File: src/rtl/vector_list_seq_pkg.sv
// Shared types for the vector list sequencer: FSM encoding and segment-entry layout.
package vector_list_seq_pkg;

   localparam int ENTRY_W  = 33;
   localparam int COORD_W  = 8;

   localparam int LAST_BIT = 32;
   localparam int STAX_MSB = 31;
   localparam int STAX_LSB = 24;
   localparam int STAY_MSB = 23;
   localparam int STAY_LSB = 16;
   localparam int ENDX_MSB = 15;
   localparam int ENDX_LSB = 8;
   localparam int ENDY_MSB = 7;
   localparam int ENDY_LSB = 0;

   typedef enum logic [2:0] {
      ST_IDLE   = 3'd0,
      ST_FETCH  = 3'd1,
      ST_LOAD   = 3'd2,
      ST_LAUNCH = 3'd3,
      ST_DRAW   = 3'd4,
      ST_FINISH = 3'd5
   } state_t;

   typedef struct packed {
      logic [COORD_W-1:0] stax;
      logic [COORD_W-1:0] stay;
      logic [COORD_W-1:0] endx;
      logic [COORD_W-1:0] endy;
   } seg_t;

   function automatic seg_t entry_seg(input logic [ENTRY_W-1:0] e);
      seg_t s;
      s.stax = e[STAX_MSB:STAX_LSB];
      s.stay = e[STAY_MSB:STAY_LSB];
      s.endx = e[ENDX_MSB:ENDX_LSB];
      s.endy = e[ENDY_MSB:ENDY_LSB];
      return s;
   endfunction

endpackage

File: src/rtl/vector_list_seq_if.sv
// Sequencer-side bus: segment-memory read port plus the rasteriser launch/endpoint port.
interface vector_list_seq_if #(
   parameter int ADDR_W = 8
);
   import vector_list_seq_pkg::*;

   logic                mem_rd;
   logic [ADDR_W-1:0]   mem_addr;
   logic [ENTRY_W-1:0]  mem_rdata;
   logic                go;
   logic [COORD_W-1:0]  stax;
   logic [COORD_W-1:0]  stay;
   logic [COORD_W-1:0]  endx;
   logic [COORD_W-1:0]  endy;
   logic                busy;

   modport master (
      output mem_rd, mem_addr, go, stax, stay, endx, endy,
      input  mem_rdata, busy
   );

   modport slave (
      input  mem_rd, mem_addr, go, stax, stay, endx, endy,
      output mem_rdata, busy
   );

endinterface

File: src/rtl/vector_list_seq.sv
// Walks a segment list from address 0, launching one rasteriser line per entry until a last flag.
// Latency: frame_start -> mem_rd 1 cycle, -> go 3 cycles; 4 cycles overhead per segment outside busy.
// Backpressure: waits for a busy high->low cycle per line; frame_start dropped unless idle and rasteriser drained.
module vector_list_seq
   import vector_list_seq_pkg::*;
#(
   parameter int ADDR_W = 8
) (
   input  logic                clk,
   input  logic                rst_n,
   input  logic                frame_start,
   vector_list_seq_if.master   bus,
   output logic                frame_busy,
   output logic                frame_done,
   output logic                overrun,
   output logic [ADDR_W:0]     seg_count
);

   state_t            state;
   state_t            state_nxt;
   logic [ADDR_W-1:0] addr;
   seg_t              seg;
   logic              last_r;
   logic              seen_busy;
   logic              accept;
   logic              draw_done;
   logic              at_end;

   // A line is complete only after busy has been observed high, so a launch
   // is never mistaken for completion before the rasteriser reacts.
   assign draw_done = !bus.busy && seen_busy;
   assign at_end    = &addr;

   always_ff @(posedge clk) begin
      if (!rst_n) begin
         state <= ST_IDLE;
      end else begin
         state <= state_nxt;
      end
   end

   always_comb begin
      state_nxt  = state;
      bus.mem_rd = 1'b0;
      bus.go     = 1'b0;
      frame_busy = 1'b1;
      frame_done = 1'b0;
      accept     = 1'b0;
      unique case (state)
         ST_IDLE: begin
            frame_busy = 1'b0;
            if (frame_start && !bus.busy) begin
               accept    = 1'b1;
               state_nxt = ST_FETCH;
            end
         end
         ST_FETCH: begin
            bus.mem_rd = 1'b1;
            state_nxt  = ST_LOAD;
         end
         ST_LOAD: begin
            state_nxt = ST_LAUNCH;
         end
         ST_LAUNCH: begin
            bus.go    = 1'b1;
            state_nxt = ST_DRAW;
         end
         ST_DRAW: begin
            if (draw_done) begin
               state_nxt = (last_r || at_end) ? ST_FINISH : ST_FETCH;
            end
         end
         ST_FINISH: begin
            frame_busy = 1'b0;
            frame_done = 1'b1;
            state_nxt  = ST_IDLE;
         end
         default: begin
            state_nxt = ST_IDLE;
         end
      endcase
   end

   always_ff @(posedge clk) begin
      if (!rst_n) begin
         addr      <= '0;
         seg       <= '0;
         last_r    <= 1'b0;
         seen_busy <= 1'b0;
         seg_count <= '0;
         overrun   <= 1'b0;
      end else begin
         unique case (state)
            ST_IDLE: begin
               if (accept) begin
                  addr      <= '0;
                  seg_count <= '0;
                  overrun   <= 1'b0;
               end
            end
            // Endpoints are only loaded here; the rasteriser reads them
            // combinationally for the whole line.
            ST_LOAD: begin
               seg    <= entry_seg(bus.mem_rdata);
               last_r <= bus.mem_rdata[LAST_BIT];
            end
            ST_LAUNCH: begin
               seg_count <= seg_count + 1'b1;
               seen_busy <= 1'b0;
            end
            ST_DRAW: begin
               if (bus.busy) begin
                  seen_busy <= 1'b1;
               end
               if (draw_done && !last_r) begin
                  if (at_end) begin
                     overrun <= 1'b1;
                  end else begin
                     addr <= addr + 1'b1;
                  end
               end
            end
            default: begin
            end
         endcase
      end
   end

   assign bus.mem_addr = addr;
   assign bus.stax     = seg.stax;
   assign bus.stay     = seg.stay;
   assign bus.endx     = seg.endx;
   assign bus.endy     = seg.endy;

endmodule
File: src/flat_wrapper.sv
// flat-port wrapper written by rule: the top's interface ports become plain ports
module vector_list_seq_flat import vector_list_seq_pkg::*;
#(
   parameter int ADDR_W = 8
)
  (clk, rst_n, frame_start, frame_busy, frame_done, overrun, seg_count, bus_mem_rd, bus_mem_addr, bus_go, bus_stax, bus_stay, bus_endx, bus_endy, bus_mem_rdata, bus_busy);
  vector_list_seq_if #(.ADDR_W(ADDR_W)) bus_i ();
  input  logic clk;
  input  logic rst_n;
  input  logic frame_start;
  output logic frame_busy;
  output logic frame_done;
  output logic overrun;
  output logic [ADDR_W:0] seg_count;
  output wire logic [$bits(bus_i.mem_rd)-1:0] bus_mem_rd;
  output wire logic [$bits(bus_i.mem_addr)-1:0] bus_mem_addr;
  output wire logic [$bits(bus_i.go)-1:0] bus_go;
  output wire logic [$bits(bus_i.stax)-1:0] bus_stax;
  output wire logic [$bits(bus_i.stay)-1:0] bus_stay;
  output wire logic [$bits(bus_i.endx)-1:0] bus_endx;
  output wire logic [$bits(bus_i.endy)-1:0] bus_endy;
  input wire logic [$bits(bus_i.mem_rdata)-1:0] bus_mem_rdata;
  input wire logic [$bits(bus_i.busy)-1:0] bus_busy;
  assign bus_mem_rd = bus_i.mem_rd;
  assign bus_mem_addr = bus_i.mem_addr;
  assign bus_go = bus_i.go;
  assign bus_stax = bus_i.stax;
  assign bus_stay = bus_i.stay;
  assign bus_endx = bus_i.endx;
  assign bus_endy = bus_i.endy;
  assign bus_i.mem_rdata = bus_mem_rdata;
  assign bus_i.busy = bus_busy;
  vector_list_seq #(.ADDR_W(ADDR_W)) u_core (.clk(clk), .rst_n(rst_n), .frame_start(frame_start), .bus(bus_i), .frame_busy(frame_busy), .frame_done(frame_done), .overrun(overrun), .seg_count(seg_count));
endmodule
File: config.mk
export PLATFORM = ihp-sg13g2
export DESIGN_NAME = vector_list_seq_flat
export DESIGN_NICKNAME = d
export VERILOG_FILES = /design/src/rtl/vector_list_seq_pkg.sv /design/src/rtl/vector_list_seq_if.sv /design/src/rtl/vector_list_seq.sv /design/src/flat_wrapper.sv
export SDC_FILE = /design/constraint.sdc
export NUM_CORES = 1
export LEC_CHECK = 0
export ABC_AREA = 1
export BUFFER_PORTS_ARGS = -buffer_cell sg13g2_buf_2
export CORE_MARGIN = 20
export CORE_UTILIZATION = 30
export DETAILED_ROUTE_END_ITERATION = 10
export GPL_ROUTABILITY_DRIVEN = 0
export PLACE_DENSITY = 0.56
export SYNTH_ARGS = -nofsm -noshare
export SYNTH_HDL_FRONTEND = slang
export SYNTH_SLANG_ARGS = --single-unit
File: constraint.sdc
create_clock -name clk -period 1 [get_ports clk]
set_input_delay 0.1 -clock clk [delete_from_list [all_inputs] [get_ports clk]]
set_output_delay 0.1 -clock clk [all_outputs]
set_load 0.02 [all_outputs]
# After elaboration in Yosys (flattened, before gate mapping)
# Index checks and enable logic that the tools add are counted.
[totals]
register_bits = 55
output_inout_bits = 54
wordCells = 63
[classes]
n_addsub = 2
n_eq_ne = 12
n_mux = 22
reduce_logical = 17
[op_table]
columns = ["cell", "n"]
rows = [
  ["8-bit two-way mux", 3],
  ["9-bit case mux with 2 select lines", 1],
  ["8-bit case mux with 2 select lines", 1],
  ["3-bit case mux with 5 select lines", 1],
  ["1-bit two-way mux", 10],
  ["2-bit by 1-bit != test with 1-bit output (second input constant)", 5],
  ["9-bit by 1-bit adder with 9-bit output (second input constant)", 1],
  ["3-bit two-way mux", 3],
  ["9-bit two-way mux", 1],
  ["8-bit by 1-bit adder with 8-bit output (second input constant)", 1],
  ["4-bit AND reduction", 2],
  ["8-bit AND reduction", 1],
  ["3-bit by 2-bit == test with 1-bit output (second input constant)", 2],
  ["3-bit == test (second input constant)", 2],
  ["2-bit AND reduction", 3],
  ["2-bit nonzero test", 3],
  ["2-bit != test (second input constant)", 2],
  ["1-bit case mux with 2 select lines", 2],
  ["3-bit by 1-bit == test with 1-bit output (second input constant)", 1],
  ["1-bit logical AND", 3],
  ["3-bit zero test", 1],
  ["1-bit zero test", 2],
  ["2-bit OR reduction", 1],
  ["1-bit logical OR", 1],
]

# Logic depth before layout (Yosys ltp)
# Gate-level depths: netlist of run 1.
[logic_depth]
depth_word = 6
depth_mapped = 9
depth_no_buf = 9

# Least setup slack after synthesis of run 1
# OpenSTA, ideal clock, no wires.
[synth_path]
kind = "flip-flop to flip-flop"
start = "reg u_core.state[1]"
end = "reg u_core.seg_count[8]"
setup_ns = 0.119
arrival_ns = 1.109
required_ns = 0.881
slack_ns = -0.228
stages_incl_launch_ff = 10
path_buffers = 0
synth_period_minus_slack_ns = 1.228
path_cell_list = "dfrbpq_1 inv_1 nor3_2 inv_2 nor3_2 nand2_2 nor3_1 nor2_1 nor2b_1 nor2_1"
[synth_via]
elab_chain_cells = 4
elab_cells_between_ends = 7
cone_classes = "eq/ne (2); mux (2); reduce/logical (3)"
[synth_lines]
columns = ["element", "line_no", "text"]
rows = [
  ["from (decl)", "vector_list_seq.sv:19", "state_t state;"],
  ["from (signal assigned)", "vector_list_seq.sv:38", "state <= state_nxt;"],
  ["3-bit zero test", "vector_list_seq.sv:49, vector_list_seq.sv:93", ""],
  ["1-bit two-way mux", "vector_list_seq.sv:49", "unique case (state)"],
  ["2-bit by 1-bit != test with 1-bit output (no source line)", "n/a", ""],
  ["2-bit AND reduction (no source line)", "n/a", ""],
  ["to (signal assigned)", "vector_list_seq.sv:108", "seg_count <= seg_count + 1'b1;"],
  ["to (decl)", "vector_list_seq.sv:16", "output logic [ADDR_W:0] seg_count"],
]
# Several ways; a longest one is shown, not always the timed one.
# A chain may end at the register's enable or synchronous reset.

# Final worst setup path of run 1
[layout_path]
start = "reg u_core.addr[1], in the netlist u_core.bus.mem_addr[1]"
end = "reg u_core.addr[1], in the netlist u_core.bus.mem_addr[1]"
[layout_via]
elab_chain_cells = 4
elab_cells_between_ends = 7
cone_classes = "add/sub (1); eq/ne (1); mux (3); reduce/logical (2)"
[layout_lines]
columns = ["element", "line_no", "text"]
rows = [
  ["from (decl)", "vector_list_seq.sv:21", "logic [ADDR_W-1:0] addr;"],
  ["from (signal assigned)", "vector_list_seq.sv:119", "addr <= addr + 1'b1;"],
  ["8-bit by 1-bit adder with 8-bit output", "vector_list_seq.sv:119", ""],
  ["8-bit two-way mux", "vector_list_seq.sv:116", "if (at_end) begin"],
  ["8-bit two-way mux", "vector_list_seq.sv:115", "if (draw_done && !last_r) begin"],
  ["8-bit case mux with 2 select lines", "vector_list_seq.sv:93", "unique case (state)"],
]
# Several ways; a longest one is shown, not always the timed one. The select of a mux whose other input is x is not followed.

==> flow_summary_export.csv, run 1 <==
group,metric,value,unit
grt,grt.overflow.total,0,
grt,grt_pass1_wl,16420,µm
timing,fin_skew,0.008983,ns
critical_path,required,1.12,ns
critical_path,crit_family,"simple AND/OR/NAND/NOR gates",
critical_path,r2r_setup_slack,-0.11,ns
critical_path,critical_path_buf_inv_count,2,
cts,clkLatencyLatePin,0.24,ns
logic_synthesis,ys_warn_count,1,
timing,fmax,0.9023,GHz
timing,worst_hold_slack,0.05812,ns
cts,root_buffer,"buf_4",
detailed_routing,wl,10600,µm
final_layout,fin_area,0.006882,mm²
critical_path,cp-start-kind,"flop",
job,cap_viol_max_count,0,
logic_synthesis,yosysSeqAreaShare,57.49,%
status,outcome,"finished, violations left",
timing,worstMarginPinSlew,0.1547,ns
logic_synthesis,yosysTopAreaCell,"dfrbpq_1",
floorplanning,fp.dieArea,0.02722,mm²
detailed_routing,dr.pass1.iters,4,
pwr,pwr_density_cell,823.5,mW/mm²
grt,antenna_found_initial,0,
detailed_routing,vias_per_cell,4.679,
timing,slew_violations,0,
hold_path,hold_path_class,"in -> reg",
critical_path,critPathMaxFanout,5,
logic_synthesis,synth.area.top_cells,"dfrbpq_1, a21oi_1, o21ai_1, inv_1, nor2_1",
final_layout,drive_gt1_share,32.64,%
timing,rsz0062_at_grt,"true",
logic_synthesis,synth_area_per_cell,15.73,µm²
logic_synthesis,synth_area,0.004687,mm²
timing,post-route-period-util,110.8,%
timing,setup_violations,13,
floorplanning,fp.dieW,165.0,µm
logic_synthesis,synthDominantCellAreaShare,57.49,%
cts,cts_buffers,9,
floorplanning,rows,32,
status,violations,"setup timing",
cts,ctsLongestPathBuffers,2,
logic_synthesis,yosysUniqueCellTypes,22,
final_layout,nFillCells,960,
grt,grt_pass1_vias,2616,
critical_path,cp_slowest_cell,"dfrbpq_2",
critical_path,path_cells,"nand3_1, nor3_2, nand4_1, buf_2, nand2_2, nand2_2, buf_4, nand3_1, nand2_1, nor2_1",
cts,cts.clk_slew.worst_paths,0.05,ns
cts,cts_max_level,3,
final_layout,seqCellArea,0.002705,mm²
timing,finalSetupTns,-0.9827,ns
timing,fin_ws,-0.1083,ns
detailed_routing,drtAntennaViolNets,0,
logic_synthesis,synth-seq-cells,55,
grt,grt_max_degree,9,
logic_synthesis,ys_top_cells_by_count,"dfrbpq_1, inv_1, a21oi_1",
final_layout,syn_to_final_growth,46.84,%
critical_path,crit_path_start,"u_core.bus.mem_addr[1]",
final_layout,layout.nets,560,
floorplanning,taps,0,
timing,relSlewSlack,93.83,%
detailed_routing,drc,0,
critical_path,cp.arrival,1.23,ns
pwr,total_power,5.667,mW
floorplanning,die_y,165.0,µm
detailed_routing,drtIter0Drc,66,
logic_synthesis,yosys.cell_count.top_type,"dfrbpq_1",
placed_design,port-buffer-count,90,
final_layout,post-route-util,45.59,%
timing,finalHoldViolCount,0,
grt,grt_use_total,5.385,%
cts,cts.sinks,55,
detailed_routing,vias,2466,
floorplanning,ios,91,
placed_design,post_dp_cell_area,0.006376,mm²
pwr,p_leak,541.7,nW
critical_path,critPathCaptureType,"flop",
floorplanning,initial_core_util,31.05,%
cts,hold_buffers,0,
hold_path,min_from,"bus_mem_rdata[25]",
final_layout,diodes,0,
logic_synthesis,synth_flop_cell,"dfrbpq_1",
timing,period_needed,1.108,ns
floorplanning,core_area,0.01510,mm²
critical_path,critPathMaxStageDelay,0.20,ns
critical_path,critical_path_class,"reg -> reg",
logic_synthesis,netlist_instances,298,
cts,cts_tree,"built",
critical_path,reg2reg_from,"u_core.bus.mem_addr[1]",
detailed_routing,routedWlPerCell,20.12,µm
final_layout,multi_input_area,0.001702,mm²
timing,drv_fanout,0,
pwr,ir_drop,0.01014,V
placed_design,dp_hpwl,8461,µm
-- worst paths after layout --
| kind | endpoint | cells past startpoint |
|---|---|---|
| setup / recovery | u_core.bus.mem_addr[1] | 10 |
| hold / removal | u_core.bus.stax[1] | 3 |
| setup reg to reg | u_core.bus.mem_addr[1] | 10 |
| hold reg to reg | u_core.bus.endx[4] | 2 |
-- metal layers --
| metal | vias up | track usage (%) | part of all wire, % | wire length (µm) |
|---|---|---|---|---|
| Metal1 | 1417 | - | - | - |
| Metal2 | 1037 | 13.44 | 55 | 5842 |
| Metal3 | 12 | 8.629 | 45 | 4730 |
| Metal4 | 0 | 0 | 0.27 | 29 |
| Metal5 | - | 0 | 0 | 0 |
-- flip-flops by register name, summed over array words and instances, names as in the netlist --
signal               count
u_core.bus.mem_addr      8
u_core.state             3
u_core.seg_count         9
u_core.seen_busy         1
u_core.overrun           1
u_core.bus.stax          8
u_core.last_r            1
u_core.bus.endx          8
u_core.bus.stay          8
u_core.bus.endy          8
-- cell families (layout without fill, tap and decap cells) --
| family | Yosys count | in the layout | synth area share, % |
|---|---|---|---|
| simple gates | 84 | 84 | 16.03 |
| other cells | 1 | 55 | 0.1549 |
| buf+inv | 68 | 243 | 8.595 |
| flops | 55 | 55 | 57.49 |
| compound gates | 90 | 90 | 17.73 |
-- tightest hold or removal path, cell delays in order --
cell and delay (ns):
buf_2 0.06, o21ai_1 0.08, a21oi_1 0.03
-- where the power goes --
part | internal [mW] | total, mW | switching [mW]
registers | 3.37 | 3.46 | 0.0940
logic | 0.573 | 1.31 | 0.737
clock network | 0.392 | 0.897 | 0.505
total | 4.33 | 5.67 | 1.34
-- timing repair --
item	in CTS	in global routing
setup buffers	15	11
resized for setup	10	34
hold endpoints to repair	0	0
setup endpoints to repair	15	55
pin swaps	11	19
-- cell usage in the layout (no fill, tap or decap), types with 4 or more instances in the layout --
| cell | Yosys | routed |
|---|---|---|
| buf_4 | 0 | 17 |
| nand2_1 | 16 | 10 |
| a21oi_2 | 0 | 4 |
| nand2_2 | 4 | 10 |
| inv_1 | 52 | 48 |
| buf_2 | 0 | 103 |
| buf_1 | 13 | 62 |
| dfrbpq_2 | 0 | 6 |
| a21oi_1 | 46 | 42 |
| tiehi | 1 | 55 |
| nor2_1 | 18 | 14 |
| nor3_1 | 11 | 5 |
| buf_8 | 0 | 5 |
| dfrbpq_1 | 55 | 49 |
| nand2b_1 | 4 | 4 |
| nor2b_1 | 7 | 5 |
| inv_2 | 2 | 6 |
| nor2_2 | 1 | 5 |
| nor3_2 | 5 | 11 |
| nand3_1 | 14 | 14 |
| o21ai_1 | 40 | 40 |
-- cell type report --
| class | instances | share of cell area, % |
|---|---|---|
| Sequential cell | 55 | 39.31 |
| Multi-Input combinational cell | 174 | 24.73 |
| Timing Repair Buffer | 173 | 22.99 |
| Tie cell | 55 | 5.800 |
| Inverter | 55 | 4.666 |
| Clock buffer | 14 | 2.426 |
| Clock inverter | 1 | 0.07909 |
-- per-stage QoR --
step	cells	worst slack, ns
after floorplan	352	-0.1767
after global placement	496	-0.04040
after detailed placement	496	-0.08363
after CTS	526	-0.08029
after global routing	527	-0.2357
final	527	-0.1083
(Power assumes the default switching activity.)
==> run 2: changes to the inputs <==
Settings changed: CORE_UTILIZATION 30 to 46, CTS_BUF_LIST set to sg13g2_buf_4 sg13g2_buf_8 sg13g2_buf_16, PLACE_DENSITY 0.56 to 0.79.
==> run 2 against run 1 <==
The run still ends with setup timing unresolved; flip-flop and latch count did not move; cell area up 0.29%; sequential power about the same; non-clock buffer count is 2 higher; maximum frequency decreased by 6.8%; cell count up 0.57%; highest routed layer is now Metal5.
==> flow_summary_export.csv, run 2 (synthesis results as in run 1) <==
group,metric,value,unit
final_layout,diodes,0,
timing,fmax,0.8411,GHz
cts,cts_max_level,3,
detailed_routing,metal3WireLength,4522,µm
pwr,p_switching,1.373,mW
detailed_routing,drc,0,
detailed_routing,drtIter0Drc,224,
critical_path,cp.arrival,1.30,ns
detailed_routing,vias,2711,
pwr,switching_share,24.13,%
floorplanning,taps,0,
final_layout,instances_no_fill,530,
timing,finalHoldViolCount,0,
critical_path,critPathMaxStageDelay,0.20,ns
critical_path,path_cells,"inv_2, o21ai_1, o21ai_1, nor3_2, buf_8, nand2_2, inv_4, nor2_1, nor2_1",
critical_path,cp_slowest_cell,"dfrbpq_1",
cts,ctsLongestPathBuffers,2,
grt,grt.overflow.total,0,
grt,antenna_found_initial,0,
timing,slew_violations,0,
critical_path,critical_path_class,"reg -> reg",
pwr,comb_power_share,24.6,%
pwr,p_leak,201.3,nW
cts,cts.sinks,55,
cts,cts_tree,"built",
cts,cts_buffers,9,
critical_path,critPathMaxFanout,8,
cts,root_buffer,"buf_4",
timing,fin_ws,-0.1889,ns
floorplanning,die_y,140.9,µm
cts,clkLatencyLatePin,0.24,ns
timing,finalSetupTns,-1.555,ns
job,cap_viol_max_count,0,
floorplanning,rows,25,
timing,drv_fanout,0,
final_layout,layout_commonest_cell,"buf_2",
grt,grt_max_degree,9,
status,outcome,"finished, violations left",
pwr,ir_drop,0.007154,V
detailed_routing,dr.pass1.iters,4,
floorplanning,fp.dieArea,0.01986,mm²
floorplanning,ios,91,
pwr,internal_power,4.316,mW
pwr,power_frac_seq,60.8,%
grt,grt_pass1_vias,2645,
final_layout,largest_reg_flops,9,
detailed_routing,drtAntennaViolNets,0,
placed_design,place_inst,491,
timing,post-route-period-util,118.9,%
grt,grt_use_total,7.420,%
final_layout,syn_to_final_growth,47.27,%
timing,relSlewSlack,92.82,%
detailed_routing,wl,11470,µm
floorplanning,fp.dieW,140.9,µm
placed_design,dp_hpwl,8516,µm
final_layout,layout_common_cells,"buf_2, buf_1, tiehi, inv_1, dfrbpq_1",
timing,setup_violations,18,
detailed_routing,dr_wl_metal4,366,µm
floorplanning,initial_core_util,49.44,%
timing,worstMarginPinSlew,0.1800,ns
hold_path,hold_path_class,"in -> reg",
timing,worst_hold_slack,0.05995,ns
critical_path,required,1.11,ns
critical_path,critPathCaptureType,"flop",
detailed_routing,wl_metal2,6562,µm
timing,period_needed,1.189,ns
status,violations,"setup timing",
final_layout,layout.nets,562,
pwr,power.clock.fraction,14.6,%
detailed_routing,vias_per_cell,5.115,
cts,cts.clk_slew.worst_paths,0.05,ns
floorplanning,core_area,0.009480,mm²
final_layout,drive_gt1_share,31.51,%
pwr,pwr_density_cell,824.2,mW/mm²
final_layout,top_register,"u_core.seg_count",
detailed_routing,routedWlPerCell,21.64,µm
critical_path,cp-start-kind,"flop",
timing,rsz0062_at_grt,"true",
timing,fin_skew,0.005687,ns
placed_design,port-buffer-count,90,
grt,grt_pass1_wl,16390,µm
run 2: cell count changes in the layout (fill, tap and decap cells not counted), moves of 3 or more:
cell	change
buf_4	-4
inv_1	+6
nand2_1	+3
nand2_2	-3
nor2_1	-3
nor2_2	+3
run 2: path summary, 6_finish.rpt:
check | slack (ns) | start | endpoint | cells after the start
worst max register to register | -0.19 | u_core.seen_busy | u_core.bus.mem_addr[1] | 9
worst max-delay path | -0.19 | u_core.seen_busy | u_core.bus.mem_addr[1] | 9
worst min register to register | 0.29 | u_core.bus.stax[6] | u_core.bus.stax[6] | 2
worst min-delay path | 0.06 | bus_mem_rdata[31] | u_core.bus.stax[7] | 3
run 2: layout make-up:
type,count,area (µm²)
clock buffers,9,130.6
clock inverters,7,38.10
fillers,451,2578
inverters,55,328.4
multi-input cells,174,1695
flip-flops and latches,55,2707
tie cells,55,399.2
repair buffers,175,1604
run 2: power by group through the flow:
| stage | combinational, mW | clock, mW | sequential, mW |
|---|---|---|---|
| 2_1_floorplan | 0.471 | 0 | 3.66 |
| 3_3_place_gp | 1.15 | 0 | 3.49 |
| 3_5_place_dp | 1.17 | 0 | 3.50 |
| 4_1_cts | 1.25 | 0.860 | 3.46 |
| 5_1_grt | 1.52 | 0.938 | 3.47 |
| 6_report | 1.40 | 0.831 | 3.46 |
run 2: stage by stage:
step	util (%)	power [mW]	cell area (µm²)	setup slack, ns
floorplan	-	4.127	5098	-0.1767
global placement	66.58	4.642	6312	-0.04341
detailed placement	66.58	4.675	6312	-0.07978
CTS	70.55	5.564	6688	-0.07032
global route	72.80	5.932	6902	-0.2818
finish	72.80	5.688	6902	-0.1889
run 2: layer usage:
| layer | vias to the layer above | track usage, % | part of all wire [%] |
|---|---|---|---|
| Metal4 | 4 | 0 | 3.2 |
| Metal3 | 77 | 10.89 | 39 |
| Metal5 | - | 0 | 0.16 |
| Metal2 | 1207 | 19.94 | 57 |
| Metal1 | 1423 | - | - |
run 2: worst max-delay path, delay by kind of cell, from the launching register on:
family	cells	cell delay (ns)
and+or+nand+nor	4	0.36
AOI/OAI and AO/OA	2	0.28
buffers and inverters	3	0.23
DFF	1	0.20
run 2: what timing repair did:
item | CTS | global route
hold buffers | 0 | 0
pin swaps | 6 | 11
setup endpoints to repair | 19 | 56
setup buffers | 20 | 13
resized for setup | 14 | 35
==> run 3: changes to the inputs <==
Settings changed: CORE_UTILIZATION 46 to 48, CTS_BUF_LIST sg13g2_buf_4 sg13g2_buf_8 sg13g2_buf_16 to sg13g2_buf_2 sg13g2_buf_4 sg13g2_buf_8, PLACE_DENSITY 0.79 to 0.82.
==> run 3 against run 2 <==
The flow still finishes with violations (setup timing); first-iteration DRC count is 13% lower; wire length is 3.8% lower; critical path depth stayed put.
==> flow_summary_export.csv, run 3 (synthesis results as in run 1) <==
group,metric,value,unit
grt,grt_use_total,7.394,%
cts,clkLatencyLatePin,0.24,ns
final_layout,layout_commonest_cell,"buf_2",
timing,worstMarginPinSlew,0.1753,ns
final_layout,top_register,"u_core.seg_count",
floorplanning,fp.dieW,138.8,µm
floorplanning,rows,25,
grt,grt_pass1_wl,16260,µm
critical_path,cp-start-kind,"flop",
detailed_routing,dr.pass1.iters,4,
final_layout,largest_reg_flops,9,
final_layout,nFillCells,416,
pwr,ir_drop,0.007527,V
timing,fin_ws,-0.1439,ns
critical_path,critPathCaptureType,"flop",
pwr,total_power,5.869,mW
timing,setup_violations,15,
final_layout,fin_area,0.007074,mm²
critical_path,cp_common_cell,"nand2_2",
detailed_routing,metal3WireLength,4328,µm
placed_design,place_ws,-0.09163,ns
cts,ctsLongestPathBuffers,2,
detailed_routing,vias_per_cell,5.080,
detailed_routing,wl,11030,µm
cts,cts_max_level,3,
floorplanning,initial_core_util,50.40,%
final_layout,syn_to_final_growth,50.95,%
critical_path,required,1.13,ns
final_layout,layout.nets,557,
cts,root_buffer,"buf_4",
critical_path,path_cells,"nand3_1, nor3_2, nand4_1, nand2_2, nand2_2, nand2_2, inv_4, nor2_2, nor2_1",
status,violations,"setup timing",
pwr,pwr_density_cell,829.6,mW/mm²
final_layout,diodes,0,
placed_design,post_dp_cell_area,0.006300,mm²
floorplanning,core_area,0.009299,mm²
floorplanning,fp.dieArea,0.01927,mm²
timing,worst_hold_slack,0.06349,ns
critical_path,cp_slowest_cell,"dfrbpq_2",
critical_path,critical_path_buf_inv_count,1,
detailed_routing,drc,0,
critical_path,critical_path_class,"reg -> reg",
detailed_routing,drtAntennaViolNets,0,
timing,post-route-period-util,114.4,%
floorplanning,taps,0,
timing,rsz0062_at_grt,"true",
floorplanning,die_y,138.8,µm
timing,slew_violations,0,
placed_design,dp_hpwl,8556,µm
grt,grt_max_degree,9,
timing,fin_skew,0.007479,ns
timing,drv_fanout,0,
detailed_routing,vias,2667,
hold_path,hold_path_class,"in -> reg",
job,cap_viol_max_count,0,
placed_design,port-buffer-count,90,
timing,finalHoldViolCount,0,
grt,grt.overflow.total,0,
detailed_routing,dr_wl_metal4,374,µm
final_layout,seqCellArea,0.002705,mm²
timing,relSlewSlack,93.01,%
critical_path,cp.arrival,1.27,ns
cts,hold_buffers,0,
floorplanning,ios,91,
cts,cts.clk_slew.worst_paths,0.05,ns
cts,cts.sinks,55,
pwr,p_leak,187.7,nW
detailed_routing,wl_metal2,6327,µm
detailed_routing,drtIter0Drc,194,
cts,cts_buffers,9,
critical_path,critPathMaxFanout,6,
final_layout,layout_common_cells,"buf_2, tiehi, buf_1, inv_1, dfrbpq_1",
final_layout,drive_gt1_share,35.05,%
grt,grt_pass1_vias,2608,
detailed_routing,routedWlPerCell,21.01,µm
status,outcome,"finished, violations left",
timing,period_needed,1.144,ns
critical_path,crit_family,"simple AND/OR/NAND/NOR gates",
final_layout,multi_input_area,0.001724,mm²
grt,antenna_found_initial,0,
critical_path,critPathMaxStageDelay,0.19,ns
timing,fmax,0.8742,GHz
cts,cts_tree,"built",
[run 3: cell count changes in the layout (fill, tap and decap cells not counted), moves of 3 or more]
| cell | before | now |
|---|---|---|
| buf_1 | 63 | 53 |
| buf_8 | 5 | 14 |
| inv_1 | 54 | 50 |
| nand2_1 | 13 | 10 |
| nand2_2 | 7 | 10 |
| nor2_1 | 11 | 8 |
| nor2_2 | 8 | 11 |
[run 3: final cells by class]
type	instances	area share [%]
inverters	55	4.488
multi-input cells	174	24.37
clock inverters	1	0.07694
repair buffers	170	24.57
flip-flops and latches	55	38.24
tie cells	55	5.642
clock buffers	15	2.616
[run 3: through the flow]
stage	std cells	TNS, ns	util, %
floorplan	352	-1.633	-
global placement	488	-0.03185	67.75
detailed placement	488	-0.8713	67.75
CTS	514	-1.776	71.24
global route	525	-3.246	76.08
finish	525	-1.374	76.08
[run 3: worst paths after layout]
kind / startpoint / end / slack, ns / cells after the start
worst min register to register: u_core.bus.stay[0] / u_core.bus.stay[0] / 0.29 / 2
worst max-delay path: u_core.bus.mem_addr[2] / u_core.bus.mem_addr[1] / -0.14 / 9
worst min-delay path: bus_mem_rdata[10] / u_core.bus.endx[2] / 0.06 / 3
worst max register to register: u_core.bus.mem_addr[2] / u_core.bus.mem_addr[1] / -0.14 / 9
[run 3: repair_timing]
| item | in CTS | in global routing |
|---|---|---|
| setup buffers | 10 | 17 |
| endpoints found under the setup margin | 30 | 51 |
| gates resized for setup | 12 | 60 |
| cloned | 0 | 0 |
| pin swaps | 6 | 22 |
[run 3: power breakdown]
part | switching [mW] | total, mW | internal, mW
registers | 0.0950 | 3.46 | 3.37
clock network | 0.476 | 0.925 | 0.449
logic | 0.796 | 1.48 | 0.685
total | 1.37 | 5.87 | 4.50
[run 3: layer usage]
| layer | global-route usage, % | vias to the layer above | part of all wire (%) |
|---|---|---|---|
| Metal5 | 0 | - | 0 |
| Metal4 | 0 | 0 | 3.4 |
| Metal3 | 10.41 | 71 | 39 |
| Metal2 | 20.46 | 1178 | 57 |
| Metal1 | - | 1418 | - |
[run 3: tightest hold or removal path, delay by kind of cell]
kind	cells	cell delay (ns)
buf+inv	1	0.06
compound gates	2	0.11
